`config.mk`:
```
export PLATFORM = ihp-sg13g2
export DESIGN_NAME = elevator_scan_controller_flat
export DESIGN_NICKNAME = d
export VERILOG_FILES = /design/src/rtl/elevator_scan_controller_pkg.sv /design/src/rtl/elevator_scan_controller_if.sv /design/src/rtl/elevator_scan_controller_scan_dir_select.sv /design/src/rtl/elevator_scan_controller.sv /design/src/flat_wrapper.sv
export SDC_FILE = /design/constraint.sdc
export NUM_CORES = 1
export LEC_CHECK = 0
export ABC_AREA = 1
export ABC_CLOCK_PERIOD_IN_PS = 1580
export BUFFER_PORTS_ARGS = -buffer_cell sg13g2_buf_4
export CORE_MARGIN = 17
export CORE_UTILIZATION = 45
export CTS_CLUSTER_DIAMETER = 40
export DETAILED_ROUTE_END_ITERATION = 8
export PLACE_DENSITY = 0.78
export SYNTH_ARGS = -nofsm -noshare
export SYNTH_HDL_FRONTEND = slang
export SYNTH_SLANG_ARGS = --single-unit
```
`constraint.sdc`:
```
create_clock -name clk -period 1.58 [get_ports clk]
set_input_delay 0.079 -clock clk [delete_from_list [all_inputs] [get_ports clk]]
set_output_delay 0.079 -clock clk [all_outputs]
set_load 0.02 [all_outputs]
```
`src/rtl/elevator_scan_controller_pkg.sv`:
```
// Shared elevator types: car state encoding and width helpers.
// FAULT keeps the encoding used by the express-car controller.
package elevator_pkg;

  typedef enum logic [1:0] {
    IDLE  = 2'd0,
    MOVE  = 2'd1,
    DOOR  = 2'd2,
    FAULT = 2'd3
  } state_e;

  function automatic int floor_w(input int num_floors);
    return (num_floors > 2) ? $clog2(num_floors) : 1;
  endfunction

  function automatic int max_int(input int a, input int b);
    return (a > b) ? a : b;
  endfunction

endpackage

```
`src/rtl/elevator_scan_controller_if.sv`:
```
// Call-button inputs and car status outputs of the SCAN controller.
interface elevator_scan_controller_if #(
  parameter int NUM_FLOORS = 10
);
  import elevator_pkg::*;

  localparam int FLOOR_W = floor_w(NUM_FLOORS);

  logic [NUM_FLOORS-1:0] car_call;
  logic [NUM_FLOORS-1:0] hall_call;
  logic                  hold_door;
  logic                  stuck;
  logic                  over_temp;
  logic [FLOOR_W-1:0]    current_floor;
  logic                  dir_up;
  logic                  moving;
  logic                  door_open;
  logic                  arrived;
  logic [NUM_FLOORS-1:0] pending;
  logic                  maintenance_alarm;

  modport master (
    output car_call, hall_call, hold_door, stuck, over_temp,
    input  current_floor, dir_up, moving, door_open, arrived, pending, maintenance_alarm
  );

  modport slave (
    input  car_call, hall_call, hold_door, stuck, over_temp,
    output current_floor, dir_up, moving, door_open, arrived, pending, maintenance_alarm
  );

endinterface

```
`src/rtl/elevator_scan_controller_scan_dir_select.sv`:
```
// Splits pending requests into ahead / behind / at the current floor
// relative to the committed direction, using masks built from a one-hot.
module scan_dir_select #(
  parameter int NUM_FLOORS = 10,
  parameter int FLOOR_W    = 4
) (
  input  logic [NUM_FLOORS-1:0] pending,
  input  logic [FLOOR_W-1:0]    current_floor,
  input  logic                  dir_up,
  output logic                  any_ahead,
  output logic                  any_behind,
  output logic                  here
);

  localparam logic [NUM_FLOORS-1:0] FLOOR_ONE = NUM_FLOORS'(1);

  logic [NUM_FLOORS-1:0] at_s;
  logic [NUM_FLOORS-1:0] below_s;
  logic [NUM_FLOORS-1:0] above_s;
  logic                  any_up_s;
  logic                  any_down_s;

  assign at_s       = FLOOR_ONE << current_floor;
  assign below_s    = at_s - FLOOR_ONE;
  assign above_s    = ~(below_s | at_s);
  assign any_up_s   = |(pending & above_s);
  assign any_down_s = |(pending & below_s);
  assign here       = |(pending & at_s);
  assign any_ahead  = dir_up ? any_up_s : any_down_s;
  assign any_behind = dir_up ? any_down_s : any_up_s;

endmodule

```
`src/rtl/elevator_scan_controller.sv`:
```
// SCAN (collective) elevator controller: latched requests, timed travel,
// door dwell with hold, and a fault lock-out raising the maintenance alarm.
module elevator_scan_controller
  import elevator_pkg::*;
#(
  parameter int NUM_FLOORS    = 10,
  parameter int TRAVEL_CYCLES = 2,
  parameter int DOOR_CYCLES   = 4
) (
  input  logic                      clk,
  input  logic                      reset,
  elevator_scan_controller_if.slave bus
);

  localparam int FLOOR_W = floor_w(NUM_FLOORS);
  localparam int CNT_W   = max_int($clog2(TRAVEL_CYCLES + 1), $clog2(DOOR_CYCLES + 1));
  localparam logic [CNT_W-1:0]      TRAVEL_LAST = CNT_W'(TRAVEL_CYCLES - 1);
  localparam logic [CNT_W-1:0]      DOOR_LAST   = CNT_W'(DOOR_CYCLES - 1);
  localparam logic [CNT_W-1:0]      CNT_ONE     = CNT_W'(1);
  localparam logic [CNT_W-1:0]      CNT_ZERO    = CNT_W'(0);
  localparam logic [FLOOR_W-1:0]    FLOOR_STEP  = FLOOR_W'(1);
  localparam logic [NUM_FLOORS-1:0] FLOOR_ONE   = NUM_FLOORS'(1);

  state_e                state_r, state_nx;
  logic [FLOOR_W-1:0]    floor_r, floor_nx;
  logic                  dir_up_r, dir_nx;
  logic [CNT_W-1:0]      travel_cnt_r, travel_nx;
  logic [CNT_W-1:0]      door_cnt_r, door_nx;
  logic [NUM_FLOORS-1:0] pending_r, pending_nx;
  logic                  arrived_r, arrived_nx;
  logic                  moving_r, door_open_r, alarm_r;

  logic [NUM_FLOORS-1:0] calls_s, here_bit_s, step_bit_s, latch_mask_s, clear_s;
  logic [FLOOR_W-1:0]    step_floor_s;
  logic                  call_here_s, fault_s;
  logic                  any_ahead_s, any_behind_s, here_s;

  scan_dir_select #(
    .NUM_FLOORS (NUM_FLOORS),
    .FLOOR_W    (FLOOR_W)
  ) u_dir (
    .pending       (pending_r),
    .current_floor (floor_r),
    .dir_up        (dir_up_r),
    .any_ahead     (any_ahead_s),
    .any_behind    (any_behind_s),
    .here          (here_s)
  );

  assign calls_s      = bus.car_call | bus.hall_call;
  assign here_bit_s   = FLOOR_ONE << floor_r;
  assign call_here_s  = |(calls_s & here_bit_s);
  assign fault_s      = bus.stuck | bus.over_temp;
  assign step_floor_s = dir_up_r ? (floor_r + FLOOR_STEP) : (floor_r - FLOOR_STEP);
  assign step_bit_s   = FLOOR_ONE << step_floor_s;
  // A press at the floor where the car stands opens the door rather than queuing.
  assign latch_mask_s = ((state_r == IDLE) || (state_r == DOOR)) ? ~here_bit_s
                                                                 : {NUM_FLOORS{1'b1}};
  assign pending_nx   = (pending_r | (calls_s & latch_mask_s)) & ~clear_s;

  // Next-state, floor, direction and counter decisions.
  always_comb begin
    state_nx   = state_r;
    floor_nx   = floor_r;
    dir_nx     = dir_up_r;
    travel_nx  = travel_cnt_r;
    door_nx    = door_cnt_r;
    arrived_nx = 1'b0;
    clear_s    = {NUM_FLOORS{1'b0}};
    if (fault_s) begin
      state_nx  = FAULT;
      travel_nx = CNT_ZERO;
      door_nx   = CNT_ZERO;
    end else begin
      case (state_r)
        IDLE: begin
          if (call_here_s || here_s) begin
            state_nx = DOOR;
            door_nx  = CNT_ZERO;
            clear_s  = here_bit_s;
          end else if (any_ahead_s) begin
            state_nx  = MOVE;
            travel_nx = CNT_ZERO;
          end else if (any_behind_s) begin
            dir_nx    = ~dir_up_r;
            state_nx  = MOVE;
            travel_nx = CNT_ZERO;
          end else begin
            state_nx = IDLE;
          end
        end
        MOVE: begin
          if (travel_cnt_r == TRAVEL_LAST) begin
            floor_nx  = step_floor_s;
            travel_nx = CNT_ZERO;
            // The stepped-to floor is clear here, so "ahead of it" equals "ahead of us".
            if (|(pending_r & step_bit_s)) begin
              clear_s    = step_bit_s;
              arrived_nx = 1'b1;
              state_nx   = DOOR;
              door_nx    = CNT_ZERO;
            end else if (any_ahead_s) begin
              state_nx = MOVE;
            end else begin
              state_nx = IDLE;
            end
          end else begin
            travel_nx = travel_cnt_r + CNT_ONE;
          end
        end
        DOOR: begin
          if (bus.hold_door || call_here_s) begin
            door_nx = CNT_ZERO;
          end else if (door_cnt_r == DOOR_LAST) begin
            state_nx = IDLE;
            door_nx  = CNT_ZERO;
          end else begin
            door_nx = door_cnt_r + CNT_ONE;
          end
        end
        FAULT: begin
          state_nx = IDLE;
        end
        default: begin
          state_nx = IDLE;
        end
      endcase
    end
  end

  // State, position, request and output registers.
  always_ff @(posedge clk) begin
    if (reset) begin
      state_r      <= IDLE;
      floor_r      <= {FLOOR_W{1'b0}};
      dir_up_r     <= 1'b1;
      travel_cnt_r <= CNT_ZERO;
      door_cnt_r   <= CNT_ZERO;
      pending_r    <= {NUM_FLOORS{1'b0}};
      arrived_r    <= 1'b0;
      moving_r     <= 1'b0;
      door_open_r  <= 1'b0;
      alarm_r      <= 1'b0;
    end else begin
      state_r      <= state_nx;
      floor_r      <= floor_nx;
      dir_up_r     <= dir_nx;
      travel_cnt_r <= travel_nx;
      door_cnt_r   <= door_nx;
      pending_r    <= pending_nx;
      arrived_r    <= arrived_nx;
      moving_r     <= (state_nx == MOVE);
      door_open_r  <= (state_nx == DOOR);
      alarm_r      <= (state_nx == FAULT);
    end
  end

  assign bus.current_floor     = floor_r;
  assign bus.dir_up            = dir_up_r;
  assign bus.moving            = moving_r;
  assign bus.door_open         = door_open_r;
  assign bus.arrived           = arrived_r;
  assign bus.pending           = pending_r;
  assign bus.maintenance_alarm = alarm_r;

endmodule

```
`src/flat_wrapper.sv`:
```
// flat-port wrapper written by rule: the top's interface ports become plain ports
module elevator_scan_controller_flat import elevator_pkg::*;
#(
  parameter int NUM_FLOORS    = 10,
  parameter int TRAVEL_CYCLES = 2,
  parameter int DOOR_CYCLES   = 4
)
  (clk, reset, bus_car_call, bus_hall_call, bus_hold_door, bus_stuck, bus_over_temp, bus_current_floor, bus_dir_up, bus_moving, bus_door_open, bus_arrived, bus_pending, bus_maintenance_alarm);
  elevator_scan_controller_if #(.NUM_FLOORS(NUM_FLOORS)) bus_i ();
  input  logic clk;
  input  logic reset;
  input wire logic [$bits(bus_i.car_call)-1:0] bus_car_call;
  input wire logic [$bits(bus_i.hall_call)-1:0] bus_hall_call;
  input wire logic [$bits(bus_i.hold_door)-1:0] bus_hold_door;
  input wire logic [$bits(bus_i.stuck)-1:0] bus_stuck;
  input wire logic [$bits(bus_i.over_temp)-1:0] bus_over_temp;
  output wire logic [$bits(bus_i.current_floor)-1:0] bus_current_floor;
  output wire logic [$bits(bus_i.dir_up)-1:0] bus_dir_up;
  output wire logic [$bits(bus_i.moving)-1:0] bus_moving;
  output wire logic [$bits(bus_i.door_open)-1:0] bus_door_open;
  output wire logic [$bits(bus_i.arrived)-1:0] bus_arrived;
  output wire logic [$bits(bus_i.pending)-1:0] bus_pending;
  output wire logic [$bits(bus_i.maintenance_alarm)-1:0] bus_maintenance_alarm;
  assign bus_i.car_call = bus_car_call;
  assign bus_i.hall_call = bus_hall_call;
  assign bus_i.hold_door = bus_hold_door;
  assign bus_i.stuck = bus_stuck;
  assign bus_i.over_temp = bus_over_temp;
  assign bus_current_floor = bus_i.current_floor;
  assign bus_dir_up = bus_i.dir_up;
  assign bus_moving = bus_i.moving;
  assign bus_door_open = bus_i.door_open;
  assign bus_arrived = bus_i.arrived;
  assign bus_pending = bus_i.pending;
  assign bus_maintenance_alarm = bus_i.maintenance_alarm;
  elevator_scan_controller #(.NUM_FLOORS(NUM_FLOORS), .TRAVEL_CYCLES(TRAVEL_CYCLES), .DOOR_CYCLES(DOOR_CYCLES)) u_core (.clk(clk), .reset(reset), .bus(bus_i));
endmodule
```
* Yosys cells after proc, flatten, opt, wreduce, memory -nomap -nowiden *
Index checks and enable logic that the tools add are counted.

word-level totals
  register bits = 27
  input port bits = 25
  output and inout bits = 19

operators by class
  add/sub/neg operators = 5
  equality and inequality tests = 13
  shift-type cells = 2
  muxes and demuxes = 31
  bitwise gates (word level) = 20
  reductions and logical operators = 17

operators by type and width
  operator                 number
  $and A10 B10 Y10         7
  $mux W10                 5
  $reduce_or A10 Y1        5
  $not A10 Y10             3
  $or A10 B10 Y10          3
  $mux W3                  9
  $pmux W10 S2             1
  $shl A1 B4 Y10 const A   2
  $mux W2                  7
  $sub A10 B1 Y10 const B  1
  $pmux W3 S3              1
  $eq A2 B2 Y1 const B     4
  $pmux W2 S4              1
  $add A3 B1 Y3 const B    2
  $not A1 Y1               6
  $pmux W3 S2              1
  $reduce_and A3 Y1        2
  $mux W1                  5
  $reduce_and A5 Y1        1
  $add A4 B1 Y4 const B    1
  $eq A2 B1 Y1 const B     2
  $mux W4                  1
  $ne A2 B1 Y1 const B     2
  $ne A2 B2 Y1 const B     2
  12 further kinds         14

* Depth between registers and ports, before layout *
Gate-level depths: netlist (run 1).

  depth after elaboration = 13
  gate-level depth with buffers = 16
  gate-level depth less buffers = 16

* Cells and area by module *
Synthesis (run 1) repeated with hierarchy kept, for this count alone.

second synthesis, totals
  cell total of the unflattened synthesis = 387
  area total of the unflattened synthesis = 4252.9 µm²

by module, submodules not included
  module                    instances  cells each  area an instance (µm²)
  elevator_scan_controller  1          306         3587.0
  scan_dir_select           1          81          665.9

* Least setup slack after synthesis (run 1) *
No wires, ideal clock.

  path type = register to register
  from = register u_core.dir_up_r, in the netlist u_core.bus.dir_up
  to = register u_core.door_cnt_r[2]
  library setup time = 0.120 ns
  arrival time = 1.364 ns
  data required time = 1.460 ns
  slack = 0.096 ns
  cell stages (with the launch flop) = 14
  clock period less this slack = 1.484 ns
  path through = dfrbpq_1 buf_8 xnor2_1 xor2_1 nor2b_2 a21oi_1 nand2_1 nor2_2 nand3_1 nand2_2 nand2_2 nand3_1 nand2_1 nor2b_2

between the ends
  cells in the longest elaborated chain, start to end = 6

ends and longest elaborated chain
  element                             RTL line                         source
  from (decl)                         elevator_scan_controller.sv:26   logic dir_up_r, dir_nx;
  from (signal assigned)              elevator_scan_controller.sv:147  dir_up_r <= dir_nx;
  $mux W4                             elevator_scan_controller.sv:54   assign step_floor_s = dir_up_r ? (floor_r + FLOOR_STEP) : (floor_r - FLOOR_STEP);
  $shl A1 B4 Y10                      elevator_scan_controller.sv:55   assign step_bit_s = FLOOR_ONE << step_floor_s;
  $and A10 B10 Y10                    elevator_scan_controller.sv:97   if (|(pending_r & step_bit_s)) begin
  $reduce_or A10 Y1                   elevator_scan_controller.sv:97
  $ne A2 B1 Y1 (no source line)       n/a
  $reduce_and A4 Y1 (no source line)  n/a
  to (signal assigned)                elevator_scan_controller.sv:149  door_cnt_r <= door_nx;
  to (decl)                           elevator_scan_controller.sv:28   logic [CNT_W-1:0] door_cnt_r, door_nx;

Every way passes these cells.
A chain may end at the register's enable or synchronous reset.

* Worst setup path after layout (run 1) *
  from = register u_core.floor_r[1], in the netlist u_core.bus.current_floor[1]
  to = register u_core.door_cnt_r[0]

between the ends
  cells in the longest elaborated chain, start to end = 7
  elaborated cells on any way between the ends = 18
  those cells by class = add/sub: 2; eq/ne: 2; shift: 2; mux: 3; bitwise: 3; reduce/logical: 6

ends and longest elaborated chain
  element                                                RTL line                         source
  from (decl)                                            elevator_scan_controller.sv:25   logic [FLOOR_W-1:0] floor_r, floor_nx;
  from (signal assigned)                                 elevator_scan_controller.sv:135  floor_r <= {FLOOR_W{1'b0}};
  from (signal assigned)                                 elevator_scan_controller.sv:146  floor_r <= floor_nx;
  $sub A4 B1 Y4 / $add A4 B1 Y4 (equally long branches)  elevator_scan_controller.sv:54
  $mux W4                                                elevator_scan_controller.sv:54
  $shl A1 B4 Y10                                         elevator_scan_controller.sv:55
  $and A10 B10 Y10                                       elevator_scan_controller.sv:97
  $reduce_or A10 Y1                                      elevator_scan_controller.sv:97
  $ne A2 B1 Y1 (no source line)                          n/a
  $reduce_and A4 Y1 (no source line)                     n/a

Parallel ways exist; a longest one is shown, timed or not.

==> results of run 1 <==
==> repair_timing <==
item,CTS,global route
hold buffers,0,0
pin swaps,5,7
gates resized for setup,12,17
endpoints found under the setup margin,10,22
setup buffers,8,10
==> worst paths after layout <==
kind | start | cells after the start | endpoint | slack [ns]
setup / recovery | u_core.bus.current_floor[1] | 16 | u_core.door_cnt_r[0] | -0.12
hold / removal | reset | 2 | u_core.bus.maintenance_alarm | 0.05
hold reg to reg | u_core.door_cnt_r[2] | 1 | u_core.door_cnt_r[2] | 0.29
setup reg to reg | u_core.bus.current_floor[1] | 16 | u_core.door_cnt_r[0] | -0.12
==> synth_stat cells, drive strengths merged <==
library cell / instances / area (µm²)
a21o: 1 / 12.70
a21oi: 34 / 308.4
inv: 44 / 243.1
nor4: 4 / 43.55
buf: 6 / 70.76
xnor2: 3 / 43.55
xor2: 2 / 29.03
nor3: 13 / 125.2
dfrbpq: 27 / 1323
tiehi: 1 / 7.258
nand4: 3 / 32.66
or2: 1 / 9.072
a221oi: 2 / 29.03
nand2: 64 / 482.6
nand3: 28 / 254.0
a22oi: 4 / 43.39
and2: 2 / 18.14
nor2b: 6 / 61.69
nor2: 56 / 413.7
o21ai: 17 / 154.2
nand2b: 8 / 78.02
==> final cells by class <==
class | instances | area (µm²)
fillers | 457 | 2707
multi-input cells | 248 | 2212
flip-flops and latches | 27 | 1332
clock buffers | 5 | 72.58
inverters | 44 | 246.8
repair buffers | 106 | 1158
tie cells | 27 | 196.0
clock inverters | 1 | 5.443
==> metrics by stage <==
stage | cells | util [%] | worst slack [ns]
after floorplan | 352 | - | 0.09591
after global placement | 434 | 61.56 | -0.07662
after detailed placement | 434 | 61.56 | -0.1253
after CTS | 448 | 63.64 | -0.02084
after global routing | 458 | 65.86 | -0.2000
final | 458 | 65.86 | -0.1187
==> sequential cells by signal, indices dropped and copies added, names as in the netlist <==
name,cells
u_core.bus.arrived,1
u_core.bus.current_floor,4
u_core.bus.maintenance_alarm,1
u_core.travel_cnt_r,3
u_core.bus.dir_up,1
u_core.door_cnt_r,3
u_core.state_r,2
u_core.bus.moving,1
u_core.bus.pending,10
u_core.bus.door_open,1
==> cell usage in the layout (no fill, tap or decap), drive strengths merged <==
master  instances
a21o            1
a21oi          34
a221oi          2
a22oi           4
and2            2
buf           111
dfrbpq         27
inv            45
nand2          64
nand2b          8
nand3          28
nand4           3
nor2           56
nor2b           6
nor3           13
nor4            4
o21ai          17
or2             1
tiehi          27
xnor2           3
xor2            2
==> per-layer routing <==
layer	up-vias	global-route usage (%)	wire, µm	part of all wire, %
Metal1	1319	-	-	-
Metal2	1126	20.75	4797	50
Metal3	83	13.63	4270	45
Metal4	2	0.2105	481	5.0
Metal5	-	0	12	0.13
==> cells by family after synthesis <==
kind of cell / share of synthesized area [%]
compound gates: 14.48
xor+xnor: 1.919
buf+inv: 8.298
flops: 34.97
other cells: 0.1919
simple gates: 40.15
==> power by group through the flow <==
| stage | Combinational [mW] | Clock [mW] | Sequential [mW] |
|---|---|---|---|
| floorplan | 0.110 | 0 | 0.981 |
| global placement | 0.210 | 0 | 0.977 |
| detailed placement | 0.214 | 0 | 0.978 |
| CTS | 0.215 | 0.284 | 0.965 |
| global route | 0.249 | 0.306 | 0.967 |
| finish | 0.224 | 0.277 | 0.965 |
==> flow_metrics.env, run 1 <==
export IMPL_power_mw=1.467
export IMPL_rows=23
export IMPL_synth_area_um2=3783
export IMPL_wirelength_um=9562
export IMPL_viasPerCell=5.524
export IMPL_slew_violations=0
export IMPL_pwr_share_seq_pct=65.8
export IMPL_status="complete, but fails checks"
export IMPL_ir_drop_uv=3984
export IMPL_startpoint_type="flop"
export IMPL_vias=2530
export IMPL_pwr_density_cell_nw_per_um2=280.8
export IMPL_cts_root_buf="buf_4"
export IMPL_syn2layout_area_growth_pct=38.03
export IMPL_grt_pass1_vias=2544
export IMPL_gp_congestion=0.5482
export IMPL_path_cells="buf_2, xnor2_1, nand3_1, nand2_1, nand2_2, nand2_2, nand3_1, nor2b_1, nor2b_1, nand3_1, buf_4, nand2_2, nand2_2, nand2_2, nand2_1, nor2b_1"
export IMPL_initial_utilization_pct=47.71
export IMPL_cpMaxStageDelayCell="dfrbpq_2"
export IMPL_die_x_um=125.7
export IMPL_cts_tree="built"
export IMPL_htreeDepth=2
export IMPL_tap_cell_count=0
export IMPL_setup_worst_path_end_class="flop"
export IMPL_power_switching_mw=0.3018
export IMPL_cp_arrival_ns=1.77
export IMPL_worst_ep_required_time_ns=1.65
export IMPL_tightestPinTransition_ns=0.2299
export IMPL_hpwl_um=7635
export IMPL_hold_ws_ns=0.05012
export IMPL_cp_slowest_stage_delay_ns=0.21
export IMPL_yosys_register_bits=27
export IMPL_fin_nets=484
export IMPL_max_slew_margin_rel_pct=90.83
export IMPL_io_pins=44
export IMPL_dr_pass1_iters=4
export IMPL_port_buffers=43
export IMPL_crit_family="simple AND/OR/NAND/NOR gates"
export IMPL_cts_buffer_depth=2
export IMPL_ant_nets=0
export IMPL_insertion_delay_ns=0.20
export IMPL_drive_above_1_share_pct=20.74
export IMPL_max_freq_mhz=588.7
export IMPL_finalHoldViolations=0
export IMPL_setup_slack_ns=-0.1187
export IMPL_hold_class="in2reg"
export IMPL_period_minus_slack_ns=1.699
export IMPL_post_drt_wl_per_cell_um=20.88
export IMPL_die_h_um=125.7
export IMPL_grt_overflow_total=0
export IMPL_intPower_mw=1.165
export IMPL_timing_final_crit_share_pct=107.5
export IMPL_swShare_pct=20.58
export IMPL_clkTransAtPathRegs_ns=0.05
export IMPL_dpl_cell_area_um2=4881
export IMPL_grt_pass1_wl_um=15250
export IMPL_antenna_found_initial=0
export IMPL_cts_buffers=5
export IMPL_path_common_cell="nand2_2"
export IMPL_critPathKind="reg2reg"
export IMPL_die_area_um2=15800
export IMPL_final_setup_skew_ns=0.005897
export IMPL_p_leak_nw=191.8
export IMPL_track_usage_pct=8.430
export IMPL_clkPwrFrac_pct=18.9
export IMPL_violations="negative setup slack"
export IMPL_drc=0
export IMPL_grt_max_degree=9
export IMPL_yosysSeqAreaShare_pct=34.97
export IMPL_core_um2=7929
export IMPL_drv_cap=0
export IMPL_drtIter0Drc=200
export IMPL_path_buf_inv=2
export IMPL_setup_violations=8
export IMPL_syn_inst=326
export IMPL_fin_area_um2=5222
export IMPL_critPathMaxFanout=7
export IMPL_synth_area_per_cell_um2=11.60
export IMPL_rsz0062_at_grt="yes"
export IMPL_clock_sinks=27
export IMPL_ys_types=30
export IMPL_drv_fanout=0
export IMPL_diodes=0
export IMPL_pwr_share_comb_pct=15.3
export IMPL_tns_ns=-0.4720
export IMPL_yosys_warnings=1
No activity file was read; power rests on OpenSTA's default activity.
==> inputs of run 2 (changes only) <==
Settings changed: PLACE_DENSITY 0.78 to 0.77, SYNTH_HIERARCHICAL set to 1.
==> flow_metrics.env, run 2 <==
export IMPL_status="finished, final reports clean"
export IMPL_die_h_um=131.2
export IMPL_initial_utilization_pct=46.65
export IMPL_synth_most_common_cell="nand2_1"
export IMPL_pre_cts_ws_ns=-0.04568
export IMPL_drv_cap=0
export IMPL_cp_arrival_ns=1.66
export IMPL_ys_types=25
export IMPL_wirelength_um=10230
export IMPL_dr_pass1_iters=4
export IMPL_clock_sinks=27
export IMPL_io_pins=44
export IMPL_slew_violations=0
export IMPL_drtIter0Drc=280
export IMPL_ant_nets=0
export IMPL_grt_pass1_wl_um=15780
export IMPL_viasPerCell=5.548
export IMPL_yosysSeqAreaShare_pct=31.10
export IMPL_utilization_pct=61.87
export IMPL_synth_top_flop_cell="dfrbpq_1"
export IMPL_gp_congestion=0.4853
export IMPL_synth_area_um2=4253
export IMPL_cts_root_buf="buf_4"
export IMPL_tap_cell_count=0
export IMPL_die_area_um2=17220
export IMPL_drc=0
export IMPL_drive_above_1_share_pct=22.68
export IMPL_fin_nets=533
export IMPL_setup_slack_ns=0.002647
export IMPL_yosys_register_bits=27
export IMPL_pwr_share_seq_pct=64.3
export IMPL_synth_top_area_share_pct=31.10
export IMPL_grt_pass1_vias=2641
export IMPL_post_drt_wl_per_cell_um=20.18
export IMPL_ff2ff_setup_slack_ns=0.003
export IMPL_cts_buffer_depth=2
export IMPL_yosys_warnings=5
export IMPL_synth_top_cells_by_count="92 x nand2_1, 54 x nor2_1, 48 x inv_1"
export IMPL_r2r_start="u_core/bus.current_floor[0]"
export IMPL_min_delay_start="reset"
export IMPL_diodes=0
export IMPL_critPathKind="reg2reg"
export IMPL_intPower_mw=1.177
export IMPL_pwr_density_cell_nw_per_um2=266.4
export IMPL_insertion_delay_ns=0.20
export IMPL_core_um2=9117
export IMPL_max_freq_mhz=634.0
export IMPL_final_cell_mix="90 x nand2_1, 49 x buf_4, 48 x inv_1"
export IMPL_grt_overflow_total=0
export IMPL_largest_reg_flops=10
export IMPL_instances_no_fill=507
export IMPL_startpoint_type="flop"
export IMPL_drv_fanout=0
export IMPL_finalHoldViolations=0
export IMPL_setup_violations=0
export IMPL_worst_ep_required_time_ns=1.66
export IMPL_swShare_pct=21.67
export IMPL_syn2layout_area_growth_pct=32.64
export IMPL_port_buffers=43
export IMPL_setup_worst_path_end_class="flop"
export IMPL_period_minus_slack_ns=1.577
export IMPL_die_x_um=131.2
export IMPL_yosys_area_top_type="dfrbpq_1"
export IMPL_ir_drop_uv=3911
export IMPL_power_switching_mw=0.3256
export IMPL_syn_inst=387
export IMPL_placed_cells=489
export IMPL_fin_area_um2=5641
export IMPL_layout_commonest_cell="nand2_1"
export IMPL_hold_end="u_core/bus.pending[3]"
export IMPL_r2r_end="u_core/travel_cnt_r[1]"
export IMPL_vias=2813
export IMPL_pwr_share_comb_pct=16.8
export IMPL_postCtsHoldBufs=0
export IMPL_yosys_top_cells_area="dfrbpq_1 31%, nand2_1 16%, nor2_1 9.2%, a21oi_1 6.6%, nand3_1 6.4%"
export IMPL_max_slew_margin_rel_pct=90.69
export IMPL_timing_final_crit_share_pct=99.83
export IMPL_antenna_found_initial=0
export IMPL_grt_max_degree=9
export IMPL_htreeDepth=2
export IMPL_hpwl_um=8181
export IMPL_critPathMaxFanout=8
export IMPL_reg2reg_depth=15
export IMPL_track_usage_pct=7.927
export IMPL_clkPwrFrac_pct=18.9
export IMPL_clkTransAtPathRegs_ns=0.06
export IMPL_synth_area_per_cell_um2=10.99
export IMPL_dpl_cell_area_um2=5352
export IMPL_power_mw=1.503
export IMPL_min_delay_path_depth=2
export IMPL_hold_class="in2reg"
export IMPL_cts_buffers=5
export IMPL_rsz0062_at_grt="yes"
export IMPL_p_leak_nw=247.7
export IMPL_final_setup_skew_ns=0.01024
export IMPL_rows=25
export IMPL_cts_tree="built"
export IMPL_tightestPinTransition_ns=0.2335
-- run 2: cell count changes after synthesis, moves of 3 or more --
cell     delta
nand2_2     +7
nand2_1    +33
inv_1       +6
o21ai_1     +3
a22oi_1     -3
nand4_1     +5
nor2_2     +10
nor4_1      -3
nor2b_1     +7
nor3_1      +5
a21oi_1     -3
-- run 2: power by group through the flow --
| stage | logic [mW] | clock network, mW | registers (mW) |
|---|---|---|---|
| after CTS | 0.242 | 0.296 | 0.965 |
| after detailed placement | 0.241 | 0 | 0.979 |
| after global routing | 0.279 | 0.318 | 0.967 |
| after floorplan | 0.119 | 0 | 0.985 |
| after global placement | 0.238 | 0 | 0.978 |
| final | 0.253 | 0.284 | 0.966 |
-- run 2: worst max-delay path by stage --
| stage | start | to | slack, ns | cells past startpoint |
|---|---|---|---|---|
| floorplan | u_core/bus.current_floor[0] | u_core/door_cnt_r[0] | 0.1 | 15 |
| CTS | u_core/bus.current_floor[0] | u_core/door_cnt_r[1] | 0.005 | 15 |
| global placement | u_core/bus.current_floor[0] | u_core/state_r[1] | -0.02 | 14 |
| detailed placement | u_core/bus.current_floor[0] | u_core/state_r[1] | -0.05 | 14 |
| finish | u_core/bus.current_floor[0] | u_core/travel_cnt_r[1] | 0.003 | 15 |
| global route | u_core/bus.current_floor[0] | u_core/travel_cnt_r[2] | -0.10 | 15 |
-- run 2: logic make-up (layout without fill, tap and decap cells) --
| kind of cell | after synthesis | count (layout) | synth area share, % |
|---|---|---|---|
| AO/OA/AOI/OAI | 52 | 52 | 11.13 |
| XOR/XNOR | 2 | 2 | 0.6826 |
| buffers and inverters | 57 | 151 | 8.575 |
| flip-flops | 27 | 27 | 31.10 |
| other | 1 | 27 | 0.1706 |
| AND/OR/NAND/NOR | 248 | 248 | 48.34 |
-- run 2: critical path, cell delays in order (launching register included) --
cell      delay (ns)
dfrbpq_2        0.22
buf_8           0.09
nor2_2          0.05
buf_1           0.07
nand3_1         0.06
nor2_1          0.05
nor2_1          0.08
nand2_1         0.10
nor2b_2         0.09
buf_1           0.09
nand4_1         0.14
buf_2           0.11
buf_1           0.07
or2_1           0.13
nand3_1         0.05
a21oi_1         0.06
-- run 2: what timing repair did --
action,in CTS,in global routing
pin swaps,1,13
resized for setup,1,30
endpoints found under the setup margin,5,22
setup buffers,1,11
gates cloned,0,0
-- run 2: layer usage --
layer	track usage (%)	share of wire (%)	wire, µm	vias up
Metal1	-	-	-	1474
Metal2	19.70	50	5089	1232
Metal3	12.40	43	4434	100
Metal4	0.4373	5.9	605	7
Metal5	0.1245	0.99	101	-
-- run 2: final cells by class --
type | count | area (µm²)
clock buffers | 5 | 72.58
clock inverters | 1 | 5.443
fillers | 521 | 3476
inverters | 52 | 292.1
multi-input cells | 302 | 2664
flip-flops and latches | 27 | 1328
tie cells | 27 | 196.0
repair buffers | 93 | 1083
-- run 2: through the flow --
step	hold slack, ns	TNS [ns]
after floorplan	0.1434	0
after global placement	0.2555	-0.01579
after detailed placement	0.2530	-0.07506
after CTS	0.03913	0
after global routing	0.04129	-0.9974
final	0.05200	0
==> inputs of run 3 (changes only) <==
Settings changed: BUFFER_PORTS_ARGS -buffer_cell sg13g2_buf_4 to not set, DONT_BUFFER_PORTS set to 1, PLACE_DENSITY 0.77 to 0.72, SETUP_SLACK_MARGIN set to 0.02, SYNTH_HIERARCHICAL 1 to not set.
==> flow_metrics.env, run 3 (same netlist as run 1, synthesis figures left out) <==
export IMPL_violations="negative setup slack"
export IMPL_pwr_share_comb_pct=12.1
export IMPL_path_buf_inv=4
export IMPL_multiInputGateArea_um2=2313
export IMPL_viasPerCell=5.758
export IMPL_drc=0
export IMPL_largest_reg_flops=10
export IMPL_tightestPinTransition_ns=0.2772
export IMPL_diodes=0
export IMPL_clock_sinks=27
export IMPL_port_buffers=0
export IMPL_final_seq_area_um2=1332
export IMPL_drtIter0Drc=252
export IMPL_fin_nets=473
export IMPL_vias=2574
export IMPL_fillerInstances=445
export IMPL_crit_path_start="u_core.bus.current_floor[1]"
export IMPL_die_h_um=125.7
export IMPL_setup_slack_ns=-0.1282
export IMPL_power_mw=1.424
export IMPL_gp_congestion=0.5476
export IMPL_timing_final_crit_share_pct=108.1
export IMPL_hold_class="in2reg"
export IMPL_grt_max_degree=12
export IMPL_wirelength_um=10150
export IMPL_setup_worst_path_end_class="flop"
export IMPL_layout_commonest_cell="buf_1"
export IMPL_io_pins=44
export IMPL_cts_buffers=5
export IMPL_pre_cts_ws_ns=-0.08461
export IMPL_tns_ns=-1.350
export IMPL_antenna_found_initial=0
export IMPL_core_um2=7929
export IMPL_clkTransAtPathRegs_ns=0.06
export IMPL_insertion_delay_ns=0.21
export IMPL_grt_pass1_vias=2509
export IMPL_clkPwrFrac_pct=19.7
export IMPL_cts_tree="built"
export IMPL_cpMaxStageDelayCell="dfrbpq_2"
export IMPL_cts_buffer_depth=2
export IMPL_grt_pass1_wl_um=15430
export IMPL_drive_above_1_share_pct=17.00
export IMPL_final_setup_skew_ns=0.01136
export IMPL_dr_pass1_iters=4
export IMPL_pwr_density_cell_nw_per_um2=286.2
export IMPL_intPower_mw=1.122
export IMPL_die_area_um2=15800
export IMPL_critPathKind="reg2reg"
export IMPL_status="complete, but fails checks"
export IMPL_r2r_start="u_core.bus.current_floor[1]"
export IMPL_finalHoldViolations=0
export IMPL_cp_arrival_ns=1.78
export IMPL_ant_nets=0
export IMPL_cts_root_buf="buf_4"
export IMPL_period_minus_slack_ns=1.708
export IMPL_swShare_pct=21.23
export IMPL_cp_slowest_stage_delay_ns=0.22
export IMPL_wl_metal4_um=816
export IMPL_wl_metal3_um=4596
export IMPL_max_slew_margin_rel_pct=88.94
export IMPL_drv_cap=0
export IMPL_syn2layout_area_growth_pct=31.51
export IMPL_grt_overflow_total=0
export IMPL_final_cell_mix="77 x buf_1, 53 x nand2_1, 48 x nor2_1"
export IMPL_p_leak_nw=206.7
export IMPL_drt_metal2_wl_um=4738
export IMPL_worst_ep_required_time_ns=1.65
export IMPL_startpoint_type="flop"
export IMPL_slew_violations=0
export IMPL_post_drt_wl_per_cell_um=22.71
export IMPL_tap_cell_count=0
export IMPL_hpwl_um=7636
export IMPL_path_cells="buf_1, buf_2, buf_8, nand3_1, or2_1, nand3_1, nor4_2, nand2_1, nor2_2, nor2_2, nand2_2, buf_1, o21ai_1, a21oi_1"
export IMPL_die_x_um=125.7
export IMPL_track_usage_pct=8.715
export IMPL_crit_family="simple AND/OR/NAND/NOR gates"
export IMPL_pwr_share_seq_pct=68.3
export IMPL_htreeDepth=2
export IMPL_power_switching_mw=0.3023
export IMPL_rsz0062_at_grt="yes"
export IMPL_initial_utilization_pct=47.71
export IMPL_critPathMaxFanout=6
export IMPL_min_delay_start="reset"
export IMPL_max_freq_mhz=585.4
export IMPL_ir_drop_uv=3070
export IMPL_rows=23
export IMPL_setup_violations=19
export IMPL_drv_fanout=0
run 3: through the flow:
stage	utilization (%)	instance area, µm²	hold WS, ns	instances
finish	62.75	4975	0.01167	447
global route	62.75	4975	0.008190	447
CTS	58.74	4658	0.01066	429
detailed placement	55.29	4384	0.1493	409
global placement	55.29	4384	0.1467	409
floorplan	-	3972	0.1434	352
run 3: layout make-up:
class / instances / share of cell area (%)
clock inverter: 1 / 0.1094
clock buffer: 5 / 1.459
tie: 27 / 3.939
inverter: 44 / 5.288
multi-input combinational: 248 / 46.50
timing repair buffer: 95 / 15.94
sequential: 27 / 26.77
run 3: power by group through the flow:
stage	Combinational, mW	Sequential, mW	Clock, mW
floorplan	0.110	0.981	0
CTS	0.158	0.972	0.289
finish	0.172	0.972	0.280
detailed placement	0.150	0.984	0
global placement	0.148	0.984	0
global route	0.190	0.973	0.314
run 3: tightest hold or removal path, delay by kind of cell:
kind	cells	cell delay [ns]
compound gates	2	0.06
simple gates	1	0.04
run 3: what timing repair did:
| action | CTS | global route |
|---|---|---|
| setup endpoints to repair | 22 | 22 |
| setup buffers | 14 | 18 |
| pin swaps | 10 | 22 |
| hold endpoints to repair | 11 | 0 |
| hold buffers | 1 | 0 |
| resized for setup | 18 | 39 |
run 3: metal layers:
layer	GRT usage, %	share of wire, %
Metal5	0	0
Metal4	0.6917	8.0
Metal3	14.13	45
Metal2	20.93	47
run 3: path summary, 6_finish.rpt:
path,to,slack [ns],depth (start not counted)
setup / recovery,u_core.bus.pending[4],-0.13,14
hold / removal,u_core.bus.pending[7],0.01,3
setup reg to reg,u_core.bus.pending[4],-0.13,14
hold reg to reg,u_core.door_cnt_r[2],0.29,1
